===== src/rtl/canvas_cmd_pkg.sv =====
// Shared constants, command field layout and FSM state type for the canvas
// command decoder.
package canvas_cmd_pkg;

  localparam int FB_COLS_DEF = 512;
  localparam int FB_ROWS_DEF = 256;

  localparam int OP_MSB = 31;
  localparam int OP_LSB = 28;

  localparam logic [3:0] OP_NOP      = 4'h0;
  localparam logic [3:0] OP_SCROLL_X = 4'h1;
  localparam logic [3:0] OP_SCROLL_Y = 4'h2;
  localparam logic [3:0] OP_PALETTE  = 4'h3;
  localparam logic [3:0] OP_CURSOR   = 4'h4;
  localparam logic [3:0] OP_PIXEL    = 4'h5;
  localparam logic [3:0] OP_FILL     = 4'h6;

  localparam int COL_W     = 9;
  localparam int ROW_W     = 8;
  localparam int PIX_W     = 8;
  localparam int CNT_W     = 16;
  localparam int PAL_IDX_W = 8;
  localparam int PAL_COL_W = 12;
  localparam int SX_W      = 10;
  localparam int SY_W      = 9;

  localparam int CUR_COL_LSB = 8;
  localparam int CNT_LSB     = 8;
  localparam int PAL_IDX_LSB = 12;

  typedef enum logic {
    IDLE,
    FILL
  } state_t;

endpackage


===== src/rtl/canvas_cursor.sv =====
// Write cursor: load with wrap-on-overflow, advance with column/row wrap
// back to (0,0).
module canvas_cursor
  import canvas_cmd_pkg::*;
#(
  parameter int FB_COLS = FB_COLS_DEF,
  parameter int FB_ROWS = FB_ROWS_DEF
) (
  input  logic             i_cmd_clk,
  input  logic             i_rst,
  input  logic             load,
  input  logic [COL_W-1:0] load_col,
  input  logic [ROW_W-1:0] load_row,
  input  logic             advance,
  output logic [COL_W-1:0] col,
  output logic [ROW_W-1:0] row
);

  localparam logic [COL_W:0] COLS = (COL_W + 1)'(FB_COLS);
  localparam logic [ROW_W:0] ROWS = (ROW_W + 1)'(FB_ROWS);

  logic [COL_W:0] ld_col_x;
  logic [ROW_W:0] ld_row_x;
  logic [COL_W:0] col_inc;
  logic [ROW_W:0] row_inc;

  assign ld_col_x = {1'b0, load_col};
  assign ld_row_x = {1'b0, load_row};
  assign col_inc  = {1'b0, col} + 1'b1;
  assign row_inc  = {1'b0, row} + 1'b1;

  always_ff @(posedge i_cmd_clk) begin
    if (i_rst) begin
      col <= '0;
      row <= '0;
    end else if (load) begin
      col <= (ld_col_x >= COLS) ? COL_W'(ld_col_x - COLS) : load_col;
      row <= (ld_row_x >= ROWS) ? ROW_W'(ld_row_x - ROWS) : load_row;
    end else if (advance) begin
      if (col_inc == COLS) begin
        col <= '0;
        row <= (row_inc == ROWS) ? '0 : row_inc[ROW_W-1:0];
      end else begin
        col <= col_inc[COL_W-1:0];
      end
    end
  end

endmodule


===== src/rtl/canvas_cmd_decoder.sv =====
// Command-word decoder feeding frame-buffer port A, palette and scroll regs.
// Optional sticky illegal-opcode flag: CANVAS_CMD_ILLEGAL_FLAG_EN.
module canvas_cmd_decoder
  import canvas_cmd_pkg::*;
#(
  parameter int FB_COLS = FB_COLS_DEF,
  parameter int FB_ROWS = FB_ROWS_DEF
) (
  input  logic                 i_cmd_clk,
  input  logic                 i_rst,
  input  logic                 i_cmd_valid,
  input  logic [31:0]          i_cmd_data,
  output logic                 o_cmd_ready,
  output logic                 o_fb_we,
  output logic [COL_W-1:0]     o_fb_col,
  output logic [ROW_W-1:0]     o_fb_row,
  output logic [PIX_W-1:0]     o_fb_data,
  output logic                 o_pal_we,
  output logic [PAL_IDX_W-1:0] o_pal_index,
  output logic [PAL_COL_W-1:0] o_pal_color,
  output logic [SX_W-1:0]      o_scroll_x,
  output logic [SY_W-1:0]      o_scroll_y,
  output logic                 o_busy,
  output logic                 o_illegal
);

  state_t           state, state_nxt;
  logic [CNT_W-1:0] fill_cnt;
  logic [PIX_W-1:0] fill_val;
  logic [3:0]       op;
  logic [CNT_W-1:0] cmd_cnt;
  logic             accept;
  logic             wr;
  logic             ld;
  logic             fill_go;
  logic [PIX_W-1:0] wr_data;
  logic [COL_W-1:0] cur_col;
  logic [ROW_W-1:0] cur_row;
  logic             unused_bits;

  assign op          = i_cmd_data[OP_MSB:OP_LSB];
  assign cmd_cnt     = i_cmd_data[CNT_LSB +: CNT_W];
  assign accept      = i_cmd_valid && (state == IDLE);
  assign o_cmd_ready = (state == IDLE);
  assign o_busy      = (state == FILL);
  assign unused_bits = ^i_cmd_data[27:24];

  always_ff @(posedge i_cmd_clk) begin
    if (i_rst) state <= IDLE;
    else       state <= state_nxt;
  end

  always_comb begin
    state_nxt = state;
    wr        = 1'b0;
    ld        = 1'b0;
    fill_go   = 1'b0;
    wr_data   = i_cmd_data[PIX_W-1:0];
    unique case (state)
      IDLE: begin
        if (accept) begin
          case (op)
            OP_PIXEL:  wr = 1'b1;
            OP_CURSOR: ld = 1'b1;
            OP_FILL: begin
              if (cmd_cnt != '0) begin
                fill_go   = 1'b1;
                wr        = 1'b1;
                state_nxt = FILL;
              end
            end
            default: ;
          endcase
        end
      end
      FILL: begin
        wr_data = fill_val;
        if (fill_cnt == '0) state_nxt = IDLE;
        else                wr        = 1'b1;
      end
    endcase
  end

  canvas_cursor #(
    .FB_COLS (FB_COLS),
    .FB_ROWS (FB_ROWS)
  ) u_cursor (
    .i_cmd_clk (i_cmd_clk),
    .i_rst     (i_rst),
    .load      (ld),
    .load_col  (i_cmd_data[CUR_COL_LSB +: COL_W]),
    .load_row  (i_cmd_data[ROW_W-1:0]),
    .advance   (wr),
    .col       (cur_col),
    .row       (cur_row)
  );

  always_ff @(posedge i_cmd_clk) begin
    if (i_rst) begin
      o_fb_we     <= 1'b0;
      o_fb_col    <= '0;
      o_fb_row    <= '0;
      o_fb_data   <= '0;
      o_pal_we    <= 1'b0;
      o_pal_index <= '0;
      o_pal_color <= '0;
      o_scroll_x  <= '0;
      o_scroll_y  <= '0;
      o_illegal   <= 1'b0;
      fill_cnt    <= '0;
      fill_val    <= '0;
    end else begin
      o_fb_we  <= wr;
      o_pal_we <= 1'b0;
      if (wr) begin
        o_fb_col  <= cur_col;
        o_fb_row  <= cur_row;
        o_fb_data <= wr_data;
      end
      // fill_cnt holds writes still owed after the one issued this cycle
      if (fill_go) begin
        fill_cnt <= cmd_cnt - 1'b1;
        fill_val <= i_cmd_data[PIX_W-1:0];
      end else if (state == FILL && fill_cnt != '0) begin
        fill_cnt <= fill_cnt - 1'b1;
      end
      if (accept) begin
        case (op)
          OP_SCROLL_X: o_scroll_x <= i_cmd_data[SX_W-1:0];
          OP_SCROLL_Y: o_scroll_y <= i_cmd_data[SY_W-1:0];
          OP_PALETTE: begin
            o_pal_we    <= 1'b1;
            o_pal_index <= i_cmd_data[PAL_IDX_LSB +: PAL_IDX_W];
            o_pal_color <= i_cmd_data[PAL_COL_W-1:0];
          end
          default: ;
        endcase
`ifdef CANVAS_CMD_ILLEGAL_FLAG_EN
        if (op > OP_FILL)
          o_illegal <= 1'b1;
        else if (op == OP_NOP && i_cmd_data[0])
          o_illegal <= 1'b0;
`endif
      end
    end
  end

endmodule


===== config.mk =====
export PLATFORM = asap7
export DESIGN_NAME = canvas_cmd_decoder
export DESIGN_NICKNAME = d
export VERILOG_FILES = /design/src/rtl/canvas_cmd_pkg.sv /design/src/rtl/canvas_cursor.sv /design/src/rtl/canvas_cmd_decoder.sv
export SDC_FILE = /design/constraint.sdc
export NUM_CORES = 1
export LEC_CHECK = 0
export BUFFER_PORTS_ARGS = -buffer_cell BUFx2_ASAP7_75t_R
export CAP_MARGIN = 5
export CORE_MARGIN = 1.5
export CORE_UTILIZATION = 28
export CORNER = TC
export CTS_CLUSTER_SIZE = 10
export DETAILED_ROUTE_END_ITERATION = 8
export PLACE_DENSITY = 0.46
export SYNTH_ARGS = -nofsm -noshare
export SYNTH_HDL_FRONTEND = slang
export SYNTH_SLANG_ARGS = --single-unit

===== constraint.sdc =====
# times in ps, capacitances in fF
create_clock -name i_cmd_clk -period 580 [get_ports i_cmd_clk]
set_clock_uncertainty 5 [all_clocks]
set_input_delay 29 -clock i_cmd_clk [delete_from_list [all_inputs] [get_ports i_cmd_clk]]
set_output_delay 29 -clock i_cmd_clk [all_outputs]
set_load 0.5 [all_outputs]

=== Word-level counts from Yosys, hierarchy flattened ===
Index checks and enable logic that the tools add are counted.

* Add/sub/neg operators: 6
* $lt $le $gt $ge: 2
* Equal/unequal tests: 8
* Mux-type cells: 25
* Bitwise gates (word level): 2
* Reduce and logical (&&, ||, !) cells: 13

{| class="wikitable"
|+ Operators by type and width
! cell !! number
|-
| $mux W8 || 6
|-
| $mux W9 || 4
|-
| $mux W16 || 2
|-
| $reduce_bool A16 Y1 || 2
|-
| $sub A16 B1 Y16 const B || 2
|-
| $logic_not A16 Y1 || 1
|-
| $eq A4 B3 Y1 const B || 3
|-
| $add A9 B1 Y10 const B || 1
|-
| $eq A10 B10 Y1 const B || 1
|-
| $ge A9 B10 Y1 const B || 1
|-
| $mux W1 || 10
|-
| $add A8 B1 Y9 const B || 1
|-
| $eq A9 B9 Y1 const B || 1
|-
| $ge A8 B9 Y1 const B || 1
|-
| $sub A9 B1 Y9 const B || 1
|-
| $eq A4 B2 Y1 const B || 2
|-
| $reduce_and A2 Y1 || 4
|-
| $sub A8 B1 Y8 const B || 1
|-
| $pmux W1 S2 || 3
|-
| $reduce_bool A2 Y1 || 3
|-
| $eq A4 B1 Y1 const B || 1
|-
| $logic_and A1 B1 Y1 || 2
|-
| $not A1 Y1 || 2
|-
| $reduce_or A2 Y1 || 1
|}

* Register bits: 108
* Bits of input ports: 35
* Output and inout port bits: 69
* Logic and storage cells: 70

=== Depth between registers and ports, before layout ===
Gate-level depths: netlist of the first run.

* Word-level depth: 7
* Gate-level depth with buffers: 10

=== Hierarchy ===
A second synthesis of the first run with hierarchy kept.

* Cells, all modules: 676
* Area, all modules: 82.537 um^2

{| class="wikitable"
|+ By module, submodules not included
! module !! instances !! cells an instance !! area each (um^2)
|-
| canvas_cmd_decoder || 1 || 533 || 66.135
|-
| canvas_cursor || 1 || 143 || 16.402
|}

=== Worst setup path after synthesis of the first run ===
OpenSTA, ideal clock, no wires.

* Path type: register to register
* Start: reg state (netlist: o_busy)
* End: reg fill_cnt[10]
* Setup time: 20.4 ps
* Data arrival time: 323.1 ps
* Required time: 554.6 ps
* Path slack: 231.5 ps
* Cell stages (with the launch flop): 9
* Path buffers: 1
* Clock period less this slack: 348.5 ps
* Cell sequence: DFFHQNx1 -> AND2x2 -> AND5x2 -> BUFx2 -> AND4x1 -> AO21x2 -> AND5x1 -> AND3x1 -> AO221x1

* Longest elaborated chain between the ends: 5
* Elaborated cells between the ends (all ways): 7

{| class="wikitable"
|+ RTL lines
! item !! line !! text
|-
| start, declared || canvas_cmd_decoder.sv:27 || <nowiki>state_t state, state_nxt;</nowiki>
|-
| start signal, assigned || canvas_cmd_decoder.sv:50 || <nowiki>else state <= state_nxt;</nowiki>
|-
| $not A1 Y1 || -- ||
|-
| $logic_and A1 B1 Y1 || canvas_cmd_decoder.sv:43 || <nowiki>assign accept = i_cmd_valid && (state == IDLE);</nowiki>
|-
| $mux W1 || canvas_cmd_decoder.sv:61 || <nowiki>if (accept) begin</nowiki>
|-
| $mux W1 || canvas_cmd_decoder.sv:59 || <nowiki>unique case (state)</nowiki>
|-
| $mux W16 / $reduce_bool A2 Y1 (equally long branches) || -- ||
|-
| end signal, assigned || canvas_cmd_decoder.sv:122 || <nowiki>fill_cnt <= cmd_cnt - 1'b1;</nowiki>
|-
| end signal, assigned || canvas_cmd_decoder.sv:125 || <nowiki>fill_cnt <= fill_cnt - 1'b1;</nowiki>
|-
| end, declared || canvas_cmd_decoder.sv:28 || <nowiki>logic [CNT_W-1:0] fill_cnt;</nowiki>
|}

Several ways; a longest one is shown, not always the timed one.
A chain may end at the register's enable or synchronous reset.

=== Final worst setup path of the first run ===
* Start: reg state (netlist: o_busy)
* End: reg u_cursor.row[0]

* Longest elaborated chain between the ends: 6
* Elaborated cells between the ends (all ways): 10

{| class="wikitable"
|+ RTL lines
! item !! line !! text
|-
| $not A1 Y1 || -- ||
|-
| $logic_and A1 B1 Y1 || canvas_cmd_decoder.sv:43 ||
|-
| $mux W1 || canvas_cmd_decoder.sv:61 ||
|-
| $pmux W1 S2 / $mux W1 (equally long branches) || canvas_cmd_decoder.sv:59 ||
|-
| $reduce_bool A2 Y1 (no source line) || -- ||
|-
| $reduce_and A2 Y1 (no source line) || -- ||
|-
| end signal, assigned || canvas_cursor.sv:38 || <nowiki>row <= (ld_row_x >= ROWS) ? ROW_W'(ld_row_x - ROWS) : load_row;</nowiki>
|-
| end signal, assigned || canvas_cursor.sv:42 || <nowiki>row <= (row_inc == ROWS) ? '0 : row_inc[ROW_W-1:0];</nowiki>
|-
| end, declared || canvas_cursor.sv:16 || <nowiki>output logic [ROW_W-1:0] row</nowiki>
|}

Several ways; a longest one is shown, not always the timed one.

==> results list, run 1 <==
- After synthesis the netlist holds a flip-flop and latch count of approximately 110.
- The worst setup path is of the reg -> reg kind.
- After detailed placement, the design holds a cell count of around 830.
* Drt pass-1 iters: 4
- Worst Hold Margin: 2.14 ps
- Number of endpoints failing setup at the final stage: 0
- Synthesis produced a netlist whose cell count is around 650.
- The worst register-to-register path ends at u_cursor.row[0]$_SDFFE_PP0P_.
* Overall power of the completed layout: 0.000451 W
- Vias per cell: 7.09
* XOR/XNOR share of the synthesized area: under 10%
- Counting instances, the worst hold path has a depth of 5.
* Synth-to-layout area growth: 14.5%
* Worst setup path start: o_busy$_SDFF_PP0_
- The floorplan has 62 rows.
* Total Routing Usage GR: 5.90%
* Sort of element at the end of the critical path: flop
- Diode count: 0
- Count of clock tree sinks: 108
* Share of layout cells above drive strength 1: 40.1%
- CTS built an H-tree with a depth of 3.
* Die Outline Area: 401 um^2
- The smallest clock period supported by the final layout is computed as between 400 and 500 ps.
- By area, the combinational part of the netlist is dominated by simple AND/OR/NAND/NOR gates.
* Number of buffers added for setup after CTS: 0
* Total Negative Setup Slacks: 0 ps
- The congestion estimate from routability-driven global placement came to between 0.5 and 0.6.
* Part of the power in combinational logic: 15.5%
- Worst vdd rail ir drop: approximately 1100 uV
- The synthesized netlist occupies a cell area of between 80 and 90 um^2.
- Number of DRC markers in iteration 0: 146
- In this run the power spent charging and discharging nets is approximately 0.00012 W.
* Top-Level Pins: 104
- CTS tree: built
- For this run, global-route usage on M4 was measured as 1.60%.
- Area of the placeable core: 285 um^2
- Dividing the detail-routed wire length by the instance count gives 2.27 um.
- TritonCTS buffer count: 9
- Starting utilization of the core area: 28.5%
* First-pass GRT wire length: 3060 um
* Die Height: around 20 um
- Global-route layer with the greatest usage: M2
- Based on the critical path, the design can be clocked at up to 2170 MHz.
* Leak: roughly 91 nW
- For hold timing, the worst endpoint is fill_cnt[15]$_SDFFE_PP0P_.
- Pin count of the biggest net entering global routing: 77
- Count of max-cap constraint violations: 0
- HP Start: i_cmd_data[23]
* Maximum fanout along the worst path: 27
- Port buffering added 98 buffers.
- Die X: 20.0 um
- The average instance in the mapped netlist occupies approximately 0.13 um^2.
- Cells on worst reg2reg path: 7
- The synthesized netlist devotes 24.7% of its cell area to compound gates.
- The count of cells in the finished layout, fillers not included, comes to 869.
* Count of pins over their slew limit: 0
- Global route total overflow: 0
- Post-detailed-route count of antenna-violating nets: 0
- Worst flop-to-flop path startpoint: o_busy$_SDFF_PP0_
- Synth unique cells: 36
* Count of vias placed by the detailed router: 6165
* M2 routing resource usage after global routing: 12.6%
- Routed WL: between 1500 and 2000 um
- Summing the areas of all and, or, nand and nor instances in the mapped netlist gives between 20% and 30% of the synthesized area.
- Area share of fa/ha/maj cells after synthesis: 0%
- Number of buffers inserted by hold repair at cts: 21
* Power density over the cells: 4850 mW/mm^2
- STA classifies the critical path startpoint as a flop.
- Total nets after synthesis: a little under 700
- Number of nets in the layout: ~780
- For the worst-skew pair, the clock arrives at the later sink with an insertion delay of ~70 ps.
- The flow ran to the end, and the final reports show no timing, DRC or antenna violations.
* Actual transition at the worst max-transition pin: 217 ps
- For the worst setup path, the data arrival time is 512 ps.
- Commonest non-fill, non-tap cells in the layout: 119 x BUFx2, 108 x DFFHQNx1, 94 x NAND2x1, 93 x INVx1, 87 x OA211x2
* R2R Setup Slk: 119 ps
- Warnings from Yosys: 1
- Post-route fraction of the period consumed by the critical path: between 70% and 80%
* Commonest non-fill, non-tap cell in the layout: BUFx2
- Proportion of power drawn by the clock network: roughly a third
- RSZ-0062 raised after global routing: no
- Hold Fails Final Rpt: 0
* Clock root buffer: BUFx4
- DPL Wire Length: 1430 um
- Internal power consumption: 0.000331 W
* Max-Slew Margin vs Limit: roughly 32%
- Routing usage on M3: 12.6%
* Vias in the first global route: 5889
- Of the total power, registers draw 52.0%.
- Portion of the post-synthesis area used by sequential elements: 38.8%
- Gates resized during post-CTS repair numbered 0.
- Number of design rule violations left after detail routing: 0
* Required time reported for the critical path endpoint: 632 ps
* Clock-pin slew of the registers on the worst-case setup and hold paths: around 33 ps
- In this run the deepest clock path goes through 2 buffers.
* Min-delay worst type: in -> reg
- Switching power as a share of total power: 26.6%
critical path, cell delays in order (launching register included):
cell	delay, ps
DFFHQNx1	78
AND2x2	32
AND5x2	59
OA21x2	74
NOR3x2	83
OR3x1	51
XNOR2x2	31
AO21x1	17
metrics by stage:
step,setup WS [ps],cell area (um^2),utilization (%)
finish,119,92.9,32.6
global route,103,92.9,32.6
CTS,125,92.9,32.6
detailed placement,128,89.2,31.3
global placement,127,89.2,31.3
floorplan,232,81.2,-
power by group through the flow:
stage / sequential (W) / combinational [W] / clock [W]
2_1_floorplan: 0.000244 / 0.0000510 / 0
3_3_place_gp: 0.000244 / 0.0000673 / 0
3_5_place_dp: 0.000244 / 0.0000679 / 0
4_1_cts: 0.000234 / 0.0000705 / 0.000149
5_1_grt: 0.000235 / 0.0000739 / 0.000156
6_report: 0.000234 / 0.0000700 / 0.000147
cells by family after synthesis:
| group | count (synthesis) |
|---|---|
| flops | 108 |
| buf+inv | 136 |
| compound gates | 178 |
| simple gates | 212 |
| xor+xnor | 10 |
| other cells | 1 |
layout make-up:
type | instances | area, um^2
Multi-Input combinational cell | 400 | 42.1
Clock buffer | 14 | 2.00
Clock inverter | 2 | 0.219
Tie cell | 1 | 0.0437
Timing Repair Buffer | 126 | 9.35
Sequential cell | 108 | 31.5
Tap cell | 124 | 3.62
Fill cell | 1368 | 192
Inverter | 94 | 4.13
cells in the mapped netlist, drive strengths merged:
| cell type | count | area (um^2) |
|---|---|---|
| DFFHQN | 108 | 31.5 |
| INV | 94 | 4.11 |
| NAND2 | 94 | 8.22 |
| OA211 | 87 | 10.1 |
| BUF | 42 | 3.46 |
| AO21 | 32 | 2.84 |
| OR3 | 25 | 2.22 |
| OA21 | 23 | 2.35 |
| NOR2 | 21 | 1.84 |
| AND2 | 20 | 2.16 |
| AOI21 | 16 | 1.87 |
| OR4 | 14 | 1.43 |
| AND3 | 11 | 0.962 |
| AND4 | 10 | 1.02 |
| XNOR2 | 9 | 1.44 |
| AO32 | 7 | 0.816 |
| NOR3 | 5 | 0.933 |
| OR2 | 5 | 0.437 |
| AND5 | 4 | 0.642 |
| AOI211 | 4 | 0.700 |
| OAI21 | 4 | 0.467 |
| OA31 | 2 | 0.437 |
| OR5 | 2 | 0.233 |
| AO221 | 1 | 0.146 |
| AO22 | 1 | 0.131 |
| NAND3 | 1 | 0.292 |
| OA222 | 1 | 0.175 |
| TIELO | 1 | 0.0437 |
| XOR2 | 1 | 0.160 |
how the worst max path moves through the flow:
stage | depth (start not counted) | slack (ps) | endpoint
2_1_floorplan | 8 | 232 | fill_cnt[10]$_SDFFE_PP0P_
3_3_place_gp | 7 | 127 | u_cursor.row[0]$_SDFFE_PP0P_
3_5_place_dp | 8 | 128 | o_fb_data[5]$_SDFFE_PP0P_
4_1_cts | 7 | 125 | u_cursor.row[0]$_SDFFE_PP0P_
5_1_grt | 7 | 103 | u_cursor.row[0]$_SDFFE_PP0P_
6_report | 7 | 119 | u_cursor.row[0]$_SDFFE_PP0P_
flip-flops by register name, indices dropped and copies added, names as in the netlist, 9 cells and up:
name	count
o_scroll_y	9
u_cursor.col	9
o_fb_col	9
fill_cnt	16
o_scroll_x	10
o_pal_color	12
per-layer routing:
metal	vias to the layer above	wire, um
M6	0	0
M7	-	0
M5	0	83
M1	2387	-
M4	95	135
M2	3342	762
M3	341	991
(Power assumes the default switching activity.)
==> inputs of run 2 (changes only) <==
Settings changed: ABC_AREA set to 1, PLACE_DENSITY 0.46 to 0.47.
Clock period 580 ps to 410 ps, I/O delays scaled along.
==> run 2 against run 1 <==
Flip-flop and latch count unchanged. Non-clock buffer count increased by 37. Synthesized cell count increased by 16%. Worst hold slack improved by 4.4 ps. Total power increased by 44%. Global-route usage about the same. Worst setup slack got worse by 86 ps.
==> results list, run 2 <==
* Status: completed (unchanged)
- Number of buffers inserted by hold repair at cts: 46 (was 21)
* Die Outline Area: 443 um^2 (was 401 um^2)
- Area fraction of the dominant cell type after synthesis: 34.6% (was 38.8%)
- Worst path cell trace: BUFx3 > AND3x1 > AND2x2 > INVx1 > NOR2x1 > NOR2x2 > BUFx3 > NAND2x1 > INVx2 > NAND2x1 > AOI21x1 (was AND2x2 > AND5x2 > OA21x2 > NOR3x2 > OR3x1 > XNOR2x2 > AO21x1).
- The number of iterations in the first detailed-routing pass was 4 (unchanged).
- List of most frequent post-synthesis cells: 127 x INVx1, 108 x DFFHQNx1, 97 x NAND2x1 (was 108 x DFFHQNx1, 94 x INVx1, 94 x NAND2x1)
- The endpoint required time on the critical path was 468 ps (was 632 ps).
- Count of pins over their slew limit: 0 (unchanged)
- The number of hold violations in the final report was 0 (unchanged).
- Number of design rule violations left after detail routing: 0 (unchanged)
- Total Negative Setup Slacks: 0 ps (unchanged)
* Switching pwr: 0.000190 W (was 0.000120 W)
- Leak: 102 nW (was 91.2 nW)
- The proportion of total power due to net switching was 29.2% (was 26.6%).
- The CTS tree is built (unchanged).
- The number of H-tree levels came to 3 (unchanged).
* Die Height: 21.0 um (was 20.0 um)
* Area of the placeable core: 320 um^2 (was 285 um^2)
* Number of flip-flops under the largest register name: 16 (unchanged)
- Number of endpoints failing setup at the final stage: 0 (unchanged)
- The combined area of all synthesized cells is 91.1 um^2 (was 81.2 um^2).
* Sort of element at the end of the critical path: flop (unchanged)
- Leading cell type by number of instances after synthesis: INVx1 (was DFFHQNx1)
- Clock root buffer: BUFx4 (unchanged)
- The kind of critical path was reg -> reg (unchanged).
- The worst max-slew margin expressed relative to the limit was 49.8% (was 32.3%).
- The maximum fanout along the worst path came to 21 (was 27).
* Power density over the cells: 6140 mW/mm^2 (was 4850 mW/mm^2)
- The fraction of registers with async set or reset after synthesis is 0% (unchanged).
* Top Registers: fill_cnt: 16 flops, o_pal_color: 12 flops, o_scroll_x: 10 flops (unchanged)
- The number of register bits inferred by synthesis came to 108 (unchanged).
- The number of resized instances in the post-cts repair step is 0 (unchanged).
- The peak clock frequency supported by timing was 2660 MHz (was 2170 MHz).
- The share of layout cells above drive strength 1 came to 40.5% (was 40.1%).
- The estimated wirelength of the detail-placed design was 1540 um (was 1430 um).
- The final critical path time including I/O delays and setup is 377 ps (was 461 ps).
- Vias in the first global route: 5960 (was 5889)
- Die X: 21.0 um (was 20.0 um)
- The slew at the pin with the worst max-slew slack came to 161 ps (was 217 ps).
* Slowest cell on the critical path: DFFHQNx1 (was NOR3x2)
* Cells on worst reg2reg path: 11 (was 7)
- The average cell area after synthesis came to 0.122 um^2 (was 0.126 um^2).
* Number of nets in the layout: 914 (was 775)
* Synth Instances: 746 (was 645)
- The net count after synthesis was 781 (was 680).
* TritonCTS buffer count: 9 (unchanged)
* Warnings from Yosys: 1 (unchanged)
- The worst path arrival time was 434 ps (was 512 ps).
- The routed length per placed instance came to 2.10 um (was 2.27 um).
* Starting utilization of the core area: 28.4% (was 28.5%)
- The remaining antenna violation count after routing was 0 (unchanged).
- Pin count of the biggest net entering global routing: 42 (was 77)
- Post-synthesis cell type with the largest combined area: DFFHQNx1 (unchanged)
- Worst vdd rail ir drop: 2290 uV (was 1080 uV)
- Count of max-cap constraint violations: 0 (unchanged)
- Leading register cell type out of synthesis: DFFHQNx1 (unchanged)
* Worst Hold Margin: 6.51 ps (was 2.14 ps)
- Min-delay worst type: in -> reg (unchanged)
- The maximum cell stage delay along the critical path came to 70 ps (was 83 ps).
- Commonest non-fill, non-tap cells in the layout: 145 x BUFx2, 126 x INVx1, 108 x DFFHQNx1, 97 x NAND2x1, 63 x OA21x2 (was 119 x BUFx2, 108 x DFFHQNx1, 94 x NAND2x1, 93 x INVx1, 87 x OA211x2).
- Part of the power in combinational logic: 19.4% (was 15.5%)
- The via count was 6346 (was 6165).
* Diode count: 0 (unchanged)
- Hold Path Depth: 3 (was 5)
* Reg with most FFs: fill_cnt (unchanged)
- RSZ-0062 raised after global routing: no (unchanged).
- The part of the power in registers came to 50.5% (was 52.0%).
- Cell area after placement: 100 um^2 (was 89.2 um^2)
- Synth-to-layout area growth: 16.1% (was 14.5%)
- The count of input and output buffers came to 98 (unchanged).
- Top-Level Pins: 104 (unchanged)
- The first-pass GRT wire length is 3260 um (was 3060 um).
* Clock-pin slew of the registers on the worst-case setup and hold paths: 34 ps (was 33 ps)
- The number of distinct library cell variants in the gate-level netlist after synthesis came to 37 (was 36).
- Post-route fraction of the period consumed by the critical path: 91.9% (was 79.4%)
* CTS max path bufs: 2 (unchanged)
* Global route total overflow: 0 (unchanged)
- The cell-internal power is 0.000460 W (was 0.000331 W).
* Overall power of the completed layout: 0.000650 W (was 0.000451 W)
- Routed WL: 2130 um (was 1970 um)
* Later-pin clock latency in the skew report: 70 ps (about the same)
- Portion of the post-synthesis area used by sequential elements: 34.6% (was 38.8%)
- Proportion of power drawn by the clock network: 30.2% (was 32.5%)
* Vias per cell: 6.25 (was 7.09)
- Final standard cell area without fillers: 106 um^2 (was 92.9 um^2)
- Top cells by area in the synthesized netlist: DFFHQNx1 35%, NAND2x1 9.3%, OA21x2 7.1% (was DFFHQNx1 39%, OA211x2 13%, NAND2x1 10%).
- Total Routing Usage GR: 5.95% (was 5.90%)
- The number of sinks driven by the clock tree came to 108 (unchanged).
- Number of buffers added for setup after CTS: 0 (unchanged)
- The initial detailed-routing violation count came to 119 (was 146).
* Routability-driven placement congestion ratio: 0.529 (was 0.543)
- Worst Setup Start Kind: flop (unchanged)
- Commonest non-fill, non-tap cell in the layout: BUFx2 (unchanged)
- The number of core rows came to 66 (was 62).
run 2: logic make-up (layout without fill, tap and decap cells):
group	count (synthesis)	in the layout	synth area share, %
xor+xnor	12	12	2.13
compound gates	207	207	24.4
other cells	1	1	0.0480
simple gates	240	240	28.0
buf+inv	178	315	10.9
flops	108	108	34.6
run 2: final timing paths:
| check | start | end | slack [ps] |
|---|---|---|---|
| worst max-delay path | o_busy$_SDFF_PP0_ | u_cursor.col[5]$_SDFFE_PP0P_ | 33 |
| worst min-delay path | i_cmd_data[9] | o_scroll_x[9]$_SDFFE_PP0P_ | 7 |
| worst max register to register | o_busy$_SDFF_PP0_ | u_cursor.col[5]$_SDFFE_PP0P_ | 33 |
| worst min register to register | fill_val[1]$_SDFFE_PP0P_ | fill_val[1]$_SDFFE_PP0P_ | 61 |
run 2: critical path, delay by kind of cell, from the launching register on:
family,cells,cell delay (ps)
buffers and inverters,4,121
AOI/OAI and AO/OA,1,12
and+or+nand+nor,6,157
DFF,1,70
run 2: metal layers:
layer  track usage (%)  wire length (um)  vias up
M1                   -                 -     2625
M2                14.4               972     3457
M3                11.5               979      219
M4                1.75               122       45
M5                1.24                55        0
M6                   0                 0        0
M7                   0                 0        -
run 2: layout make-up:
class,count,area (um^2)
inverter,137,6.25
tie,1,0.0437
clock inverter,4,0.642
multi-input combinational,459,49.7
fill,1604,215
clock buffer,11,1.56
timing repair buffer,163,12.3
tap,132,3.85
sequential,108,31.5
run 2: power by group through the flow:
stage	clock network (W)	logic, W	registers, W
global placement	0	0.000120	0.000343
detailed placement	0	0.000120	0.000342
finish	0.000196	0.000126	0.000328
global route	0.000209	0.000134	0.000329
floorplan	0	0.0000929	0.000342
CTS	0.000202	0.000128	0.000328
run 2: stage by stage:
stage | cells | utilization [%] | setup slack, ps
after floorplan | 746 | - | 62.8
after detailed placement | 953 | 31.3 | 15.6
final | 1015 | 33.0 | 33.4
after global placement | 953 | 31.3 | 17.8
after CTS | 1014 | 33.0 | 31.7
after global routing | 1015 | 33.0 | 13.8
==> inputs of run 3 (changes only) <==
Settings changed: CORE_UTILIZATION 28 to 58, PLACE_DENSITY 0.47 to 0.81.
Clock period 410 ps to 395 ps, I/O delays scaled along.
==> run 3 against run 2 <==
Critical path depth stayed put. Register-to-register slack got worse by 18 ps. Count of clock-buffer cells in the layout did not move. Combinational power increased by 4%. Final cell count is 3.8% lower. Largest cell class unchanged. Worst setup slack got worse by 18 ps. Clock power decreased by 17%. Non-clock buffer count up 4. Sequential share of layout area grew 0.50 points. Routed wire length is 12% lower. Critical path type unchanged.
==> results list, run 3 (synthesis results as in run 2) <==
- Routing usage on M3: 19.2% (was 11.5%)
- Clock root buffer: BUFx4 (unchanged)
- The number of maximum-capacitance violations is 0 (unchanged).
* First-pass GRT wire length: 3000 um (was 3260 um)
* Total Routing Usage GR: 9.37% (was 5.95%)
- The remaining antenna violation count after routing was 0 (unchanged).
- The cell-internal power was 0.000449 W (was 0.000460 W).
* Type of the worst setup path: reg -> reg (unchanged)
- The number of hold violations in the final report was 0 (unchanged).
- Count of vias placed by the detailed router: 6634 (was 6346)
- Part of the power in combinational logic: 20.6% (was 19.4%)
* TritonCTS buffer count: 9 (unchanged)
- Overall power of the completed layout: 0.000635 W (was 0.000650 W)
- The buffers inserted during post-CTS setup optimization came to 0 (unchanged).
* R2R Setup Slk: 16 ps (was 33 ps)
- The final worst-path cycle share came to 96.0% (was 91.9%).
- The beginning of the worst register-to-register path was o_busy$_SDFF_PP0_ (unchanged).
- Required time reported for the critical path endpoint: 444 ps (was 468 ps)
- Commonest non-fill, non-tap cells in the layout: 148 x BUFx2, 126 x INVx1, 108 x DFFHQNx1, 97 x NAND2x1, 63 x OA21x2 (was 145 x BUFx2, 126 x INVx1, 108 x DFFHQNx1, 97 x NAND2x1, 63 x OA21x2).
- M2 routing resource usage after global routing: 21.2% (was 14.4%)
- The number of buffer and inverter instances along the worst setup path came to 1 (was 4).
* Cells on worst reg2reg path: 11 (unchanged)
* Pin count of the biggest net entering global routing: 43 (was 42)
- Synth-to-layout area growth: 14.2% (was 16.1%)
- The setup violation total in the final timing report is 0 (unchanged).
- Sequential cell fraction of total power: 53.8% (was 50.5%)
- The number of iterations in the first detailed-routing pass came to 4 (unchanged).
- The CTS tree was built (unchanged).
* Count of buffers inserted at the top-level ports: 98 (unchanged)
- FF-to-FF End: fill_cnt[15]$_SDFFE_PP0P_ (was u_cursor.col[5]$_SDFFE_PP0P_)
* Switching power as a share of total power: 29.2% (about the same)
* Instance count on the critical path: 11 (unchanged)
* Total Negative Setup Slacks: 0 ps (unchanged)
- Clock-pin slew of the registers on the worst-case setup and hold paths: 31 ps (was 34 ps)
- The maximum cell stage delay along the critical path was 68 ps (was 70 ps).
* Worst path cell trace: NAND3x2 > NOR3x2 > BUFx3 > NAND3x1 > NAND2x1 > NAND2x2 > NOR2x1 > NAND2x2 > NOR2x2 > OR2x2 > AOI21x1 (was BUFx3 > AND3x1 > AND2x2 > INVx1 > NOR2x1 > NOR2x2 > BUFx3 > NAND2x1 > INVx2 > NAND2x1 > AOI21x1)
- Worst Setup Start Kind: flop (unchanged)
- Maximum fanout along the worst path: 13 (was 21)
- HP Start: i_cmd_data[7] (was i_cmd_data[9])
- The total inserted antenna cells is 0 (unchanged).
- The total placed instance area is 99.0 um^2 (was 100 um^2).
* Mean routed wirelength per cell: 1.91 um (was 2.10 um)
* Worst vdd rail ir drop: 2100 uV (was 2290 uV)
- Area of the placeable core: 152 um^2 (was 320 um^2)
- Status: completed (unchanged)
- Routed WL: 1870 um (was 2130 um)
- Final standard cell area without fillers: 104 um^2 (was 106 um^2)
* Share of layout cells above drive strength 1: 40.7% (was 40.5%)
- Number of buffers inserted by hold repair at cts: 45 (was 46)
* Power density over the cells: 6100 mW/mm^2 (was 6140 mW/mm^2)
- Top-Level Pins: 104 (unchanged)
- RSZ-0062 raised after global routing: no (unchanged)
* Min-delay worst type: in -> reg (unchanged)
- The worst setup path endpoint is fill_cnt[15]$_SDFFE_PP0P_ (was u_cursor.col[5]$_SDFFE_PP0P_).
- Family with the most delay on the worst path: simple AND/OR/NAND/NOR gates (unchanged)
- The worst max-slew margin expressed relative to the limit came to 51.3% (was 49.8%).
- Worst setup path start: o_busy$_SDFF_PP0_ (unchanged)
* Count of pins over their slew limit: 0 (unchanged)
- Number of flip-flops under the largest register name: 16 (unchanged)
- The clock share of power is 25.6% (was 30.2%).
- The endpoint type of the worst setup path is a flop (unchanged).
* GR Layer Usage M4: 2.42% (was 1.75%)
- The die span in y came to 15.5 um (was 21.0 um).
- Max Clock Freq: 2640 MHz (was 2660 MHz)
- Top Registers: fill_cnt: 16 flops, o_pal_color: 12 flops, o_scroll_x: 10 flops (unchanged)
- Number of design rule violations left after detail routing: 0 (unchanged)
* Die X: 15.5 um (was 21.0 um)
- The most numerous cell type found on the critical path is NAND2x2.
* Number of DRC markers in iteration 0: 106 (was 119)
- The via count of the first global-routing pass was 6259 (was 5960).
- The total congestion overflow is 0 (unchanged).
- The cell with the largest stage delay on the worst path was DFFHQNx1 (unchanged).
- The number of resized instances in the post-cts repair step was 0 (unchanged).
- The static power due to leakage came to 101 nW (was 102 nW).
* Later-pin clock latency in the skew report: 68 ps (was 70 ps)
- The area of the die came to 241 um^2 (was 443 um^2).
- CTS max path bufs: 2 (unchanged)
- Vias per cell: 6.80 (was 6.25)
- The number of sinks driven by the clock tree was 108 (unchanged).
- DPL Wire Length: 1370 um (was 1540 um)
- The initial cell density of the core is 60.1% (was 28.4%).
* Switching pwr: 0.000185 W (was 0.000190 W)
- The number of core rows was 45 (was 66).
* Global-route layer with the greatest usage: M2 (unchanged)
- Reg with most FFs: fill_cnt (unchanged)
- Routability-driven placement congestion ratio: 0.590 (was 0.529)
* Commonest non-fill, non-tap cell in the layout: BUFx2 (unchanged)
* Number of nets in the layout: 918 (was 914)
- The number of H-tree levels came to 3 (unchanged).
- The final critical path time including I/O delays and setup is 379 ps (was 377 ps).
* Actual transition at the worst max-transition pin: 156 ps (was 161 ps)
- The worst path arrival time came to 429 ps (was 434 ps).
==> run 3: power by group through the flow <==
stage                     sequential (W)  clock (W)  combinational (W)
final                           0.000341   0.000163           0.000131
after floorplan                 0.000355          0          0.0000964
after global routing            0.000342   0.000171           0.000137
after global placement          0.000355          0           0.000121
after detailed placement        0.000356          0           0.000122
after CTS                       0.000341   0.000162           0.000130
==> run 3: area by class of cell <==
type	instances	area [um^2]
Multi-Input combinational cell	459	49.7
Fill cell	766	47.5
Sequential cell	108	31.5
Timing Repair Buffer	167	12.6
Inverter	137	6.25
Tap cell	90	2.62
Clock buffer	11	1.15
Clock inverter	3	0.277
Tie cell	1	0.0437
==> run 3: how the worst min path moves through the flow <==
stage                                               to  slack, ps  cells after the start
after floorplan           u_cursor.col[2]$_SDFFE_PP0P_         23                      2
after global placement    u_cursor.col[6]$_SDFFE_PP0P_         50                      3
after detailed placement  u_cursor.col[6]$_SDFFE_PP0P_         51                      3
after CTS                   o_scroll_x[6]$_SDFFE_PP0P_       0.09                      3
after global routing       o_pal_color[7]$_SDFFE_PP0P_          1                      3
final                       o_scroll_x[7]$_SDFFE_PP0P_          3                      3
==> run 3: worst register-to-register path: cells and delay by family, from the launching register on <==
family / cells / stage delay (ps)
buf+inv: 1 / 48
simple gates: 9 / 234
compound gates: 1 / 11
flops: 1 / 68
==> run 3: per-stage QoR <==
stage                     cells  setup WS [ps]  util (%)  hold WS (ps)
after floorplan             746           47.8         -          22.9
after global placement      912           20.3      65.3          50.2
after detailed placement    912           17.0      65.3          50.6
after CTS                   971           19.4      68.4        0.0866
after global routing        976           1.10      68.7         0.966
final                       976           15.7      68.7          3.30
==> run 3: layer usage <==
| metal | part of all wire [%] | wire (um) |
|---|---|---|
| M2 | 38 | 717 |
| M4 | 10 | 187 |
| M3 | 49 | 912 |
| M5 | 2.6 | 49 |
| M6 | 0 | 0 |
| M7 | 0 | 0 |
